$ cat src/rtl/uart_program_loader.sv
// ------------------------------------------------------------------------------------------------
// uart_program_loader
//
// Serial program loader for the MC14500B core. Receives 8N1 UART bytes on rx, packs byte pairs
// into DATA_WIDTH-bit instruction words and drives the write port of the text RAM. loading stays
// high for the whole session so the top level can hold the core in reset.
//
// Word framing: first byte carries word bits [DATA_WIDTH-1:8] in its low (DATA_WIDTH-8) bits, the
// remaining high bits must be zero. Second byte carries word bits [7:0]. A first byte of 8'hFF is
// the end-of-session marker.
//
// Ports:
//   clk            system clock
//   reset          asynchronous, active-high reset
//   rx             UART serial input, idle high, asynchronous to clk
//   program_write  one-cycle text RAM write strobe
//   program_cmd    word to write, valid while program_write=1, holds between writes
//   uart_address   text RAM write address
//   loading        load session active
//   done           one-cycle pulse at end of session
//   frame_error    sticky error flag, cleared when a new session starts
//
// Optional feature macro: LOADER_TIMEOUT_EN
//   Defined   - a second byte that does not arrive within TIMEOUT_BITS bit times drops the
//               pending first byte and sets frame_error.
//   Undefined - the loader waits for the second byte indefinitely; no timeout counter exists.
// ------------------------------------------------------------------------------------------------
module uart_program_loader #(
    parameter int unsigned CLKS_PER_BIT = 434,
    parameter int unsigned ADDR_WIDTH   = 8,
    parameter int unsigned DATA_WIDTH   = 12,
    parameter int unsigned TIMEOUT_BITS = 32
) (
    input  logic                  clk,
    input  logic                  reset,
    input  logic                  rx,
    output logic                  program_write,
    output logic [DATA_WIDTH-1:0] program_cmd,
    output logic [ADDR_WIDTH-1:0] uart_address,
    output logic                  loading,
    output logic                  done,
    output logic                  frame_error
);

    localparam int unsigned H       = DATA_WIDTH - 8;
    localparam int unsigned BitCntW = $clog2(CLKS_PER_BIT);
    localparam logic [BitCntW-1:0] FullBit = BitCntW'(CLKS_PER_BIT - 1);
    localparam logic [BitCntW-1:0] HalfBit = BitCntW'(CLKS_PER_BIT / 2 - 1);
    // Bits of the first byte that must be zero for a valid word header.
    localparam logic [7:0] HiMask = 8'hFF << H;

    // RX FSM encoding
    localparam logic [2:0] RxIdle     = 3'd0;
    localparam logic [2:0] RxStart    = 3'd1;
    localparam logic [2:0] RxData     = 3'd2;
    localparam logic [2:0] RxStop     = 3'd3;
    localparam logic [2:0] RxWaitHigh = 3'd4;

    // Word FSM encoding
    localparam logic WHi = 1'b0;
    localparam logic WLo = 1'b1;

    // --------------------------------------------------------------------------------------------
    // rx synchronizer, preset to the idle level
    // --------------------------------------------------------------------------------------------
    logic rx_meta_q, rx_sync_q;

    always_ff @(posedge clk or posedge reset) begin
        if (reset) begin
            rx_meta_q <= 1'b1;
            rx_sync_q <= 1'b1;
        end else begin
            rx_meta_q <= rx;
            rx_sync_q <= rx_meta_q;
        end
    end

    // --------------------------------------------------------------------------------------------
    // RX FSM
    // --------------------------------------------------------------------------------------------
    logic [2:0]         rx_state_q, rx_state_d;
    logic [BitCntW-1:0] clk_cnt_q, clk_cnt_d;
    logic [2:0]         bit_idx_q, bit_idx_d;
    logic [7:0]         shift_q, shift_d;
    logic               byte_valid_q, byte_valid_d;
    logic               stop_err_q, stop_err_d;

    always_comb begin
        rx_state_d   = rx_state_q;
        clk_cnt_d    = clk_cnt_q + 1'b1;
        bit_idx_d    = bit_idx_q;
        shift_d      = shift_q;
        byte_valid_d = 1'b0;
        stop_err_d   = 1'b0;
        case (rx_state_q)
            RxIdle: begin
                clk_cnt_d = '0;
                bit_idx_d = '0;
                if (!rx_sync_q) rx_state_d = RxStart;
            end
            RxStart: begin
                // Mid-start-bit check rejects glitches shorter than half a bit.
                if (clk_cnt_q == HalfBit) begin
                    clk_cnt_d  = '0;
                    rx_state_d = rx_sync_q ? RxIdle : RxData;
                end
            end
            RxData: begin
                if (clk_cnt_q == FullBit) begin
                    clk_cnt_d = '0;
                    shift_d   = {rx_sync_q, shift_q[7:1]};
                    bit_idx_d = bit_idx_q + 3'd1;
                    if (bit_idx_q == 3'd7) rx_state_d = RxStop;
                end
            end
            RxStop: begin
                if (clk_cnt_q == FullBit) begin
                    clk_cnt_d = '0;
                    if (rx_sync_q) begin
                        byte_valid_d = 1'b1;
                        rx_state_d   = RxIdle;
                    end else begin
                        stop_err_d = 1'b1;
                        rx_state_d = RxWaitHigh;
                    end
                end
            end
            RxWaitHigh: begin
                // A held-low line (break) stays here, so it yields a single error.
                clk_cnt_d = '0;
                if (rx_sync_q) rx_state_d = RxIdle;
            end
            default: begin
                clk_cnt_d  = '0;
                rx_state_d = RxIdle;
            end
        endcase
    end

    always_ff @(posedge clk or posedge reset) begin
        if (reset) begin
            rx_state_q   <= RxIdle;
            clk_cnt_q    <= '0;
            bit_idx_q    <= '0;
            shift_q      <= '0;
            byte_valid_q <= 1'b0;
            stop_err_q   <= 1'b0;
        end else begin
            rx_state_q   <= rx_state_d;
            clk_cnt_q    <= clk_cnt_d;
            bit_idx_q    <= bit_idx_d;
            shift_q      <= shift_d;
            byte_valid_q <= byte_valid_d;
            stop_err_q   <= stop_err_d;
        end
    end

    // --------------------------------------------------------------------------------------------
    // Optional inter-byte timeout while waiting for the second byte
    // --------------------------------------------------------------------------------------------
    logic word_state_q, word_state_d;
    logic timeout;

`ifdef LOADER_TIMEOUT_EN
    localparam int unsigned TimeoutCycles = TIMEOUT_BITS * CLKS_PER_BIT;
    localparam int unsigned ToW           = $clog2(TimeoutCycles + 1);
    localparam logic [ToW-1:0] ToLast     = ToW'(TimeoutCycles - 1);

    logic [ToW-1:0] to_cnt_q, to_cnt_d;
    logic           to_run;

    always_comb begin
        to_run   = (word_state_q == WLo) && !byte_valid_q && !stop_err_q;
        timeout  = to_run && (to_cnt_q == ToLast);
        to_cnt_d = (to_run && !timeout) ? to_cnt_q + 1'b1 : '0;
    end

    always_ff @(posedge clk or posedge reset) begin
        if (reset) to_cnt_q <= '0;
        else       to_cnt_q <= to_cnt_d;
    end
`else
    assign timeout = 1'b0;
`endif

    // --------------------------------------------------------------------------------------------
    // Word FSM and text RAM write port
    // --------------------------------------------------------------------------------------------
    logic [H-1:0]          hi_q, hi_d;
    logic [DATA_WIDTH-1:0] cmd_q, cmd_d;
    logic                  write_q, write_d;
    logic [ADDR_WIDTH-1:0] addr_q, addr_d;
    logic                  loading_q, loading_d;
    logic                  done_q, done_d;
    logic                  ferr_q, ferr_d;

    always_comb begin
        word_state_d = word_state_q;
        hi_d         = hi_q;
        cmd_d        = cmd_q;
        write_d      = 1'b0;
        addr_d       = addr_q;
        loading_d    = loading_q;
        done_d       = 1'b0;
        ferr_d       = ferr_q;

        // Address advances on the edge after the write strobe, wrapping silently.
        if (write_q) addr_d = addr_q + 1'b1;

        if (stop_err_q) begin
            ferr_d       = 1'b1;
            word_state_d = WHi;
        end else if (byte_valid_q) begin
            case (word_state_q)
                WHi: begin
                    if (shift_q == 8'hFF) begin
                        done_d    = 1'b1;
                        loading_d = 1'b0;
                        addr_d    = '0;
                    end else if ((shift_q & HiMask) == 8'h00) begin
                        if (!loading_q) begin
                            loading_d = 1'b1;
                            ferr_d    = 1'b0;
                            addr_d    = '0;
                        end
                        hi_d         = shift_q[H-1:0];
                        word_state_d = WLo;
                    end else begin
                        ferr_d = 1'b1;
                    end
                end
                default: begin
                    cmd_d        = {hi_q, shift_q};
                    write_d      = 1'b1;
                    word_state_d = WHi;
                end
            endcase
        end else if (timeout) begin
            ferr_d       = 1'b1;
            word_state_d = WHi;
        end
    end

    always_ff @(posedge clk or posedge reset) begin
        if (reset) begin
            word_state_q <= WHi;
            hi_q         <= '0;
            cmd_q        <= '0;
            write_q      <= 1'b0;
            addr_q       <= '0;
            loading_q    <= 1'b0;
            done_q       <= 1'b0;
            ferr_q       <= 1'b0;
        end else begin
            word_state_q <= word_state_d;
            hi_q         <= hi_d;
            cmd_q        <= cmd_d;
            write_q      <= write_d;
            addr_q       <= addr_d;
            loading_q    <= loading_d;
            done_q       <= done_d;
            ferr_q       <= ferr_d;
        end
    end

    assign program_write = write_q;
    assign program_cmd   = cmd_q;
    assign uart_address  = addr_q;
    assign loading       = loading_q;
    assign done          = done_q;
    assign frame_error   = ferr_q;

endmodule

$ cat config.mk
export PLATFORM = asap7
export DESIGN_NAME = uart_program_loader
export DESIGN_NICKNAME = d
export VERILOG_FILES = /design/src/rtl/uart_program_loader.sv
export SDC_FILE = /design/constraint.sdc
export NUM_CORES = 1
export LEC_CHECK = 0
export BUFFER_PORTS_ARGS = -buffer_cell BUFx2_ASAP7_75t_R
export CORE_MARGIN = 2
export CORE_UTILIZATION = 34
export CORNER = BC
export DETAILED_ROUTE_END_ITERATION = 8
export SLEW_MARGIN = 20
export SYNTH_ARGS = -nofsm -noshare
export SYNTH_HDL_FRONTEND = slang
export SYNTH_SLANG_ARGS = --single-unit
$ cat constraint.sdc
# times in ps, capacitances in fF
create_clock -name clk -period 220 [get_ports clk]
set_input_delay 33 -clock clk [delete_from_list [all_inputs] [get_ports clk]]
set_output_delay 33 -clock clk [all_outputs]
set_load 5 [all_outputs]
* Word-level counts from Yosys, hierarchy flattened
Index checks and enable logic that the tools add are counted.
Cells by class: eq/ne operators 17, add/subtract/negate cells 3, reduce and logical (&&, ||, !) cells 13, bitwise logic cells 3, muxes and demuxes 47
Operator list (count):
- 2-to-1 mux 8 bit | 7
- 2-to-1 mux 1 bit | 26
- 2-to-1 mux 3 bit | 8
- 2-to-1 mux 9 bit | 2
- case mux 9 bit (2 select lines) | 1
- inequality test 2 bit, second input constant | 8
- case mux 3 bit (5 select lines) | 1
- adder 9 x 1 -> 9 bit, second input constant | 1
- equality test 9 x 8 -> 1 bit, second input constant | 1
- equality test 9 bit, second input constant | 1
- adder 8 x 1 -> 8 bit, second input constant | 1
- equality test 8 bit, second input constant | 1
- logical NOT 8 bit | 1
- AND reduction 4 bit | 2
- equality test 3 x 2 -> 1 bit, second input constant | 2
- equality test 3 bit, second input constant | 2
- case mux 3 bit (2 select lines) | 1
- AND reduction 6 bit | 1
- nonzero test 2 bit | 3
- AND reduction 5 bit | 1
- AND reduction 2 bit | 2
- adder 3 x 1 -> 3 bit, second input constant | 1
- equality test 3 x 1 -> 1 bit, second input constant | 1
- logical NOT 3 bit | 1
- other kinds (5) | 7
Word-level totals: logic and storage cells 99, register bits 56, output and inout port bits 24, input bits 3

* Longest topological paths before layout
Gate-level depths: netlist (run 1).
word-level depth 8, gate-level depth with buffers 6

* Worst setup path after synthesis (run 1)
OpenSTA, ideal clock, no wires.
path kind register to register, start register shift_q[6], end register addr_q[3], in the netlist uart_address[3], slack 26.7 ps, buffers on the path 0, arrival time 178.6 ps, period minus slack after synthesis 193.3 ps, stages on the path, launching flop included 6, path through DFFASRHQNx1 > OR4x1 > OR5x2 > AND3x2 > NOR2x2 > AND3x2
On the way: longest elaborated chain between the ends 6
RTL lines:
- start: declaration | line 84 | logic [7:0] shift_q, shift_d;
- start signal: assignment | line 152 | shift_q <= shift_d;
- logical NOT 8 bit | line 220 | end else if ((shift_q & HiMask) == 8'h00) begin
- 2-to-1 mux 8 bit | line 220
- 2-to-1 mux 8 bit * | line 216 | if (shift_q == 8'hFF) begin
- 2-to-1 mux 8 bit * | line 214 | case (word_state_q)
- 2-to-1 mux 8 bit * | line 213 | end else if (byte_valid_q) begin
- 2-to-1 mux 8 bit * | line 210 | if (stop_err_q) begin
- net addr_d[3] | line 192 | logic [ADDR_WIDTH-1:0] addr_q, addr_d;
- end signal: assignment | line 259 | addr_q <= addr_d;
- end: declaration | line 192
The timed path passes the listed nets; every way through them passes the cells marked *. A chain may end at the register's enable or synchronous reset.

* Final worst setup path (run 1)
start register clk_cnt_q[0], end register clk_cnt_q[8]
On the way: longest elaborated chain between the ends 3
RTL lines:
- start: declaration | line 82 | logic [BitCntW-1:0] clk_cnt_q, clk_cnt_d;
- start signal: assignment | line 150 | clk_cnt_q <= clk_cnt_d;
- adder 9 x 1 -> 9 bit (tied with other cells) | line 90 | clk_cnt_d = clk_cnt_q + 1'b1;
- 2-to-1 mux 9 bit (on tied branches) | line 103, 109, 117
- case mux 9 bit (2 select lines) * | line 95 | case (rx_state_q)
- net clk_cnt_d[8] | line 82
Marked as above.

==> results of run 1 <==
==> power groups by stage <==
| stage | sequential (mW) | combinational, mW | clock (mW) |
|---|---|---|---|
| after floorplan | 0.223 | 0.0157 | 0 |
| after global placement | 0.223 | 0.0190 | 0 |
| after detailed placement | 0.223 | 0.0191 | 0 |
| after CTS | 0.216 | 0.0203 | 0.183 |
| after global routing | 0.216 | 0.0223 | 0.193 |
| final | 0.216 | 0.0203 | 0.178 |
==> logic make-up (layout without fill, tap and decap cells) <==
logic type,Yosys count,after routing,synth area share
xor+xnor,4,4,0.0171
other cells,1,56,0.00114
flops,56,56,0.553
compound gates,44,44,0.126
simple gates,100,100,0.241
buf+inv,49,89,0.0616
==> timing repair <==
| action | in CTS | in global routing |
|---|---|---|
| hold buffers | 3 | 0 |
| endpoints found under the hold margin | 9 | 0 |
| endpoints found under the setup margin | 0 | 0 |
==> cell usage after synthesis <==
| master | instances |
|---|---|
| DFFASRHQNx1 | 56 |
| INVx1 | 42 |
| NAND2x1 | 32 |
| OA21x2 | 20 |
| AND2x2 | 19 |
| AND3x1 | 11 |
| OR3x1 | 10 |
| AOI21x1 | 9 |
| AND3x2 | 7 |
| BUFx2 | 6 |
| AO21x1 | 5 |
| OR2x2 | 5 |
| OAI21x1 | 4 |
| AND4x1 | 3 |
| AND5x1 | 3 |
| NOR2x1 | 3 |
| NOR2x2 | 2 |
| OA211x2 | 2 |
| OAI22x1 | 2 |
| OR4x1 | 2 |
| OR5x1 | 2 |
| XOR2x2 | 2 |
| AOI211x1 | 1 |
| BUFx3 | 1 |
| OA22x2 | 1 |
| OR5x2 | 1 |
| TIEHIx1 | 1 |
| XNOR2x1 | 1 |
| XNOR2x2 | 1 |
==> worst min-delay path, cell delays in order <==
cell,delay [ps]
BUFx2,10
BUFx2,12
BUFx2,12
==> worst max path at each step <==
stage | end | slack [ps] | cells past startpoint
floorplan | uart_address[3]$_DFF_PP0_ | 27 | 5
global placement | clk_cnt_q[8]$_DFF_PP0_ | 25 | 5
detailed placement | clk_cnt_q[8]$_DFF_PP0_ | 22 | 5
CTS | clk_cnt_q[8]$_DFF_PP0_ | 16 | 5
global route | clk_cnt_q[8]$_DFF_PP0_ | 9 | 5
finish | clk_cnt_q[8]$_DFF_PP0_ | 14 | 5
==> state kept, by name, indices dropped and copies added, names as in the netlist, 3 cells and up <==
signal	count
bit_idx_q	3
program_cmd	12
clk_cnt_q	9
uart_address	8
hi_q	4
rx_state_q	3
shift_q	8
==> metrics by stage <==
step	setup slack, ps	utilization	power (mW)	instance area, µm²	std cells
after floorplan	26.7	-	0.239	40.8	309
after global routing	8.79	0.428	0.432	46.2	425
after global placement	25.5	0.419	0.242	45.3	414
final	14.3	0.428	0.414	46.2	425
after detailed placement	21.5	0.419	0.242	45.3	414
after CTS	15.7	0.428	0.419	46.2	425
==> area by class of cell <==
type	count	area (µm²)
fillers	559	61.8
flip-flops and latches	56	21.2
multi-input cells	148	14.7
repair buffers	39	3.05
tie cells	56	2.45
well taps	76	2.22
inverters	42	1.84
clock buffers	7	0.612
clock inverters	1	0.0875
==> routing by layer <==
| metal | vias up | wire (µm) | track usage |
|---|---|---|---|
| M1 | 948 | - | - |
| M2 | 1302 | 243 | 0.0765 |
| M3 | 75 | 305 | 0.0746 |
| M4 | 15 | 37 | 0.0127 |
| M5 | 0 | 11 | 0.00754 |
| M6 | 0 | 0 | 0 |
| M7 | - | 0 | 0 |
==> impl_metrics.yaml, run 1 <==
critical_path:
  cpPeakStageDelay_ps: 63
  startpoint_type: "flop"
  crit_buf_inv: 0
  r2r_end: "clk_cnt_q[8]$_DFF_PP0_"
  crit_arrival_ps: 235
  r2r_cells: 5
  crit_path_start: "clk_cnt_q[0]$_DFF_PP0_"
  reg2reg_from: "clk_cnt_q[0]$_DFF_PP0_"
  critPathSlowestCell: "DFFASRHQNx1"
  cp_cell_sequence: "OR3x1 -> OR3x1 -> OR3x1 -> OAI21x1 -> AND3x1"
  crit_required_ps: 249
  r2r_slack_ps: 14
  endpoint_kind: "flop"
  crit_family: "simple AND/OR/NAND/NOR gates"
  worst-setup-path-type: "flop to flop"
  cp_max_fo: 6
  critPathMostFrequentCell: "OR3x1"
timing:
  clock_skew_ps: 5.27
  post-route-period-util: 0.935
  finalSetupViolCount: 0
  slew_headroom: 0.705
  max_clock_freq_mhz: 4860
  fin_crit_ps: 206
  rsz0062_at_grt: "no"
  finalMaxSlewViolations: 0
  hold_violations: 0
  tns_ps: 0
  worst_pin_slew_ps: 94.4
  hold_ws_ps: 9.87
worst_hold_path:
  min_path_type: "input port to flop"
  hold_path_end: "rx_meta_q$_DFF_PP1_"
  whs_path_depth: 3
  hold_start: "rx"
clock_tree:
  cts_sinks: 56
  root_buffer: "BUFx2"
  htreeDepth: 2
  cts_made_buffers: 5
  cts_buffer_depth: 2
  cts.clk_slew.worst_paths_ps: 35
  cts_tree: "done"
  cts_resized: 0
  cts_setup_buffers: 0
  insertion_delay_ps: 43
yosys:
  yosysWarnings: 1
  synth_top_area_frac: 0.553
  ys_seq_elements: 56
  synth_top_area_cell: "DFFASRHQNx1"
  netlist_top_cells_area: "DFFASRHQNx1 55%, NAND2x1 7.3%, OA21x2 5.3%"
  ys_seq_area_frac: 0.553
  syn_inst: 254
  ys_types: 29
  syn_avg_cell_area_um2: 0.151
  netlist_area_um2: 38.4
final_layout:
  layout_common_cells: "56 x DFFASRHQNx1, 56 x TIEHIx1, 42 x INVx1"
  nNetsFinal: 351
  area_growth_pct: 20.4
  antenna_cells: 0
  layout-drive-gt1-share: 0.307
place:
  place.gp.congestion: 0.516
  io_buffer_count: 26
  dp_hpwl_um: 462
floorplanning:
  core_um2: 108
  ioPinCount: 27
  die_h_um: 14.6
  die_w_um: 14.6
  placementRows: 38
  die_area_um2: 214
  start_util: 0.355
global_route:
  grt_max_degree: 47
  first_global_vias: 2273
  grtUsageTotal: 0.0354
  grt_pass1_wl_um: 1030
  overflow: 0
power_and_ir_drop:
  power_frac_comb: 0.049
  power_frac_seq: 0.522
  p_per_area_nw_per_um2: 8960
  switching_share: 0.326
  p_int_uw: 279
  power.share.clock: 0.429
  ir_worst_vdd_uv: 3290
  leakagePower_nw: 23.1
  power_switching_uw: 135
routing:
  drc_errors: 0
  drt-total-wl_um: 597
  vias_per_cell: 5.51
  ant_nets: 0
  via_count: 2340
  first_iter_violations: 83
  routedWlPerCell_um: 1.40
  drt-pass1-iter-count: 3
run_status:
  status: "completed"
job:
  drv_cap: 0
Power figures use the tool's default switching activity.
==> inputs of run 2 (changes only) <==
--- a/config.mk
+++ b/config.mk
@@ -6,7 +6,7 @@
 export NUM_CORES = 1
 export LEC_CHECK = 0
 export BUFFER_PORTS_ARGS = -buffer_cell BUFx2_ASAP7_75t_R
-export CORE_MARGIN = 2
+export CORE_MARGIN = 1.2
 export CORE_UTILIZATION = 34
 export CORNER = BC
 export DETAILED_ROUTE_END_ITERATION = 8
==> run 2 against run 1 <==
Net effect: die area is 21% lower; flip-flop and latch count unchanged; combinational power down 2%; power shrank 1.8%; critical path type unchanged; critical endpoint unchanged.
==> impl_metrics.yaml, run 2 (same netlist as run 1, synthesis figures left out) <==
floorplanning:
  start_util: 0.355
  placementRows: 38
  ioPinCount: 27
  core_um2: 108
  die_area_um2: 170
  die_w_um: 13.0
  die_h_um: 13.0
place:
  place.gp.congestion: 0.534
  placedCellCount: 414
  dp_hpwl_um: 435
  io_buffer_count: 26
  postPlaceCellArea_um2: 45.3
  dp_worst_setup_slack_ps: 22.8
final_layout:
  n_fill_cell: 573
  layout-drive-gt1-share: 0.305
  fin_cells: 424
  post-route-util: 0.426
  final_area_um2: 46.1
  area_growth_pct: 20.1
  nNetsFinal: 350
  largest_reg_flops: 12
  layout_common_cells: "56 x DFFASRHQNx1, 56 x TIEHIx1, 42 x INVx1"
  antenna_cells: 0
critical_path:
  r2r_cells: 5
  crit_path_start: "clk_cnt_q[0]$_DFF_PP0_"
  crit_arrival_ps: 235
  r2r_slack_ps: 19
  crit_required_ps: 254
  reg2reg_from: "clk_cnt_q[0]$_DFF_PP0_"
  cp_cell_sequence: "OR3x1 -> OR3x1 -> OR3x1 -> OAI21x1 -> AND3x1"
  cpPeakStageDelay_ps: 63
  startpoint_type: "flop"
  worst-setup-path-type: "flop to flop"
  critPathMostFrequentCell: "OR3x1"
  r2r_end: "clk_cnt_q[8]$_DFF_PP0_"
  cp_max_fo: 6
  critPathSlowestCell: "DFFASRHQNx1"
  endpoint_kind: "flop"
timing:
  fin_crit_ps: 201
  hold_ws_ps: 1.10
  tns_ps: 0
  finalSetupViolCount: 0
  worst_slack_ps: 19.1
  max_clock_freq_mhz: 4980
  hold_violations: 0
  finalMaxSlewViolations: 0
  post-route-period-util: 0.913
  rsz0062_at_grt: "no"
  clock_skew_ps: 5.38
  slew_headroom: 0.732
  worst_pin_slew_ps: 85.7
clock_tree:
  htreeDepth: 2
  cts_hold_buf: 2
  cts_sinks: 56
  cts.clk_slew.worst_paths_ps: 36
  cts_buffer_depth: 2
  cts_setup_buffers: 0
  insertion_delay_ps: 44
  cts_made_buffers: 5
  cts_resized: 0
  root_buffer: "BUFx2"
  cts_tree: "done"
global_route:
  grt_pass1_wl_um: 994
  overflow: 0
  grtUsageTotal: 0.0448
  first_global_vias: 2215
  grt_max_degree: 45
routing:
  via_count: 2366
  routedWlPerCell_um: 1.39
  vias_per_cell: 5.58
  first_iter_violations: 87
  drt-total-wl_um: 588
  drt-pass1-iter-count: 3
  ant_nets: 0
  drc_errors: 0
power_and_ir_drop:
  ir_worst_vdd_uv: 3430
  p_total_uw: 406
  p_per_area_nw_per_um2: 8820
  leakagePower_nw: 23.0
worst_hold_path:
  min_path_type: "input port to asynchronous set/reset pin"
run_status:
  status: "completed"
job:
  drv_cap: 0
## run 2: report_power, final
group          total (mW)  switching (mW)  internal, mW
registers           0.216        0.000486         0.215
logic              0.0199          0.0174       0.00247
clock network       0.171           0.126        0.0448
total               0.406           0.144         0.263
## run 2: worst max path at each step
stage / endpoint
2_1_floorplan: uart_address[3]$_DFF_PP0_
3_3_place_gp: clk_cnt_q[8]$_DFF_PP0_
3_5_place_dp: clk_cnt_q[8]$_DFF_PP0_
4_1_cts: clk_cnt_q[8]$_DFF_PP0_
5_1_grt: clk_cnt_q[8]$_DFF_PP0_
6_report: clk_cnt_q[8]$_DFF_PP0_
## run 2: routing by layer
layer | share of wire | wire length (µm) | GRT usage
M2 | 0.40 | 237 | 0.101
M3 | 0.51 | 302 | 0.0925
M4 | 0.066 | 39 | 0.0145
M5 | 0.014 | 8 | 0.0103
M6 | 0 | 0 | 0
M7 | 0 | 0 | 0
## run 2: critical path: cells and delay by family, from the launching register on
kind / cells / cell delay, ps
AO/OA/AOI/OAI: 1 / 12
AND/OR/NAND/NOR: 4 / 116
flip-flops: 1 / 63
## run 2: layout make-up
class | instances | area, µm² | area share
flip-flops and latches | 56 | 21.2 | 0.461
multi-input cells | 148 | 14.7 | 0.320
inverters | 42 | 1.84 | 0.0399
repair buffers | 38 | 2.97 | 0.0646
clock buffers | 6 | 0.437 | 0.00950
clock inverters | 2 | 0.190 | 0.00412
tie cells | 56 | 2.45 | 0.0532
well taps | 76 | 2.22 | 0.0481
==> inputs of run 3 (changes only) <==
--- a/config.mk
+++ b/config.mk
@@ -7,9 +7,10 @@
 export LEC_CHECK = 0
 export BUFFER_PORTS_ARGS = -buffer_cell BUFx2_ASAP7_75t_R
 export CORE_MARGIN = 1.2
-export CORE_UTILIZATION = 34
+export CORE_UTILIZATION = 40
 export CORNER = BC
 export DETAILED_ROUTE_END_ITERATION = 8
+export SKIP_LAST_GASP = 1
 export SLEW_MARGIN = 20
 export SYNTH_ARGS = -nofsm -noshare
 export SYNTH_HDL_FRONTEND = slang
==> run 3 against run 2 <==
Net effect: critical path type unchanged; sequential share of layout area is essentially flat; combinational power grew 9.5%; cell count shrank 1.2%; global-route usage grew 0.61 points; non-clock buffer count grew 1; first-iteration DRC count shrank 32%; setup slack lost 0.54 ps; sequential power is essentially flat; die area shrank 12%; clock power grew 5%.
==> impl_metrics.yaml, run 3 (same netlist as run 1, synthesis figures left out) <==
global_route:
  grt_max_degree: 26
  overflow: 0
  first_global_vias: 2252
  grtUsageTotal: 0.0510
  grt_pass1_wl_um: 1020
floorplanning:
  placementRows: 35
  die_area_um2: 149
  core_um2: 91.9
  die_w_um: 12.2
  start_util: 0.418
  die_h_um: 12.2
  ioPinCount: 27
clock_tree:
  cts_tree: "done"
  cts_sinks: 56
  cts.clk_slew.worst_paths_ps: 35
  cts_buffer_depth: 2
  htreeDepth: 2
  root_buffer: "BUFx2"
  cts_made_buffers: 5
  insertion_delay_ps: 43
  cts_setup_buffers: 0
critical_path:
  r2r_cells: 5
  cp-endpoint: "clk_cnt_q[8]$_DFF_PP0_"
  endpoint_kind: "flop"
  reg2reg_from: "clk_cnt_q[0]$_DFF_PP0_"
  crit_required_ps: 252
  r2r_end: "clk_cnt_q[8]$_DFF_PP0_"
  crit_path_start: "clk_cnt_q[0]$_DFF_PP0_"
  r2r_slack_ps: 19
  crit_arrival_ps: 233
  startpoint_type: "flop"
  cp_max_fo: 6
  worst-setup-path-type: "flop to flop"
timing:
  max_clock_freq_mhz: 4960
  finalSetupViolCount: 0
  fin_crit_ps: 201
  worst_slack_ps: 18.5
  clock_skew_ps: 5.00
  tns_ps: 0
  slew_headroom: 0.596
  finalMaxSlewViolations: 0
  worst_pin_slew_ps: 129
  post-route-period-util: 0.916
  hold_violations: 0
  rsz0062_at_grt: "no"
place:
  dp_worst_setup_slack_ps: 22.1
  place.gp.congestion: 0.532
  postPlaceCellArea_um2: 45.3
  dp_hpwl_um: 437
  io_buffer_count: 26
power_and_ir_drop:
  leakagePower_nw: 23.1
  p_per_area_nw_per_um2: 9030
  ir_worst_vdd_uv: 2490
  p_total_uw: 416
job:
  drv_cap: 0
routing:
  vias_per_cell: 5.67
  drc_errors: 0
  via_count: 2376
  drt-pass1-iter-count: 3
  ant_nets: 0
  first_iter_violations: 59
  routedWlPerCell_um: 1.39
  drt-total-wl_um: 582
final_layout:
  largest_reg_flops: 12
  layout-drive-gt1-share: 0.307
  layout_common_cells: "56 x DFFASRHQNx1, 56 x TIEHIx1, 42 x INVx1"
  nNetsFinal: 351
  area_growth_pct: 20.2
  post-route-util: 0.502
  final_area_um2: 46.1
  antenna_cells: 0
run_status:
  status: "completed"
worst_hold_path:
  min_path_type: "input port to flop"
## run 3: area by class of cell
cell class / count / area [µm²]
Fill cell: 503 / 45.8
Timing Repair Buffer: 39 / 3.12
Inverter: 42 / 1.84
Tap cell: 70 / 2.04
Clock buffer: 7 / 0.612
Multi-Input combinational cell: 148 / 14.7
Clock inverter: 1 / 0.0875
Tie cell: 56 / 2.45
Sequential cell: 56 / 21.2
## run 3: worst min-delay path by stage
stage	startpoint	endpoint	slack (ps)	depth (start not counted)
6_report	rx	rx_meta_q$_DFF_PP1_	9	3
5_1_grt	rx	rx_meta_q$_DFF_PP1_	7	3
2_1_floorplan	rx	rx_meta_q$_DFF_PP1_	23	0
4_1_cts	rx	rx_meta_q$_DFF_PP1_	7	3
3_5_place_dp	rx_meta_q$_DFF_PP1_	rx_sync_q$_DFF_PP1_	31	1
3_3_place_gp	rx_meta_q$_DFF_PP1_	rx_sync_q$_DFF_PP1_	31	1
## run 3: through the flow
step | std cells | hold slack (ps)
2_1_floorplan | 309 | 23.0
3_3_place_gp | 409 | 31.2
3_5_place_dp | 409 | 31.3
4_1_cts | 419 | 6.97
5_1_grt | 419 | 6.53
6_report | 419 | 9.03
## run 3: worst max-delay path, stage by stage, from the launching register on
cell         delay (ps)
DFFASRHQNx1          63
OR3x1                34
OR3x1                30
OR3x1                33
OAI21x1              11
AND3x1               18
## run 3: layer usage
metal	vias up	wire, µm	global-route usage
M2	1326	249	0.121
M3	89	287	0.103
M6	0	0	0
M7	-	0	0
M5	0	11	0.0112
M4	14	33	0.0128
M1	947	-	-
## run 3: where the power goes
group	internal (mW)	switching, mW
Sequential	0.215	0.000523
Combinational	0.00390	0.0179
Clock	0.0608	0.118
## run 3: repair_timing
item | 4_1_cts | 5_1_grt
setup endpoints to repair | 0 | 0
hold buffers | 2 | 0
endpoints found under the hold margin | 1 | 0
gates resized for setup | 0 | 0
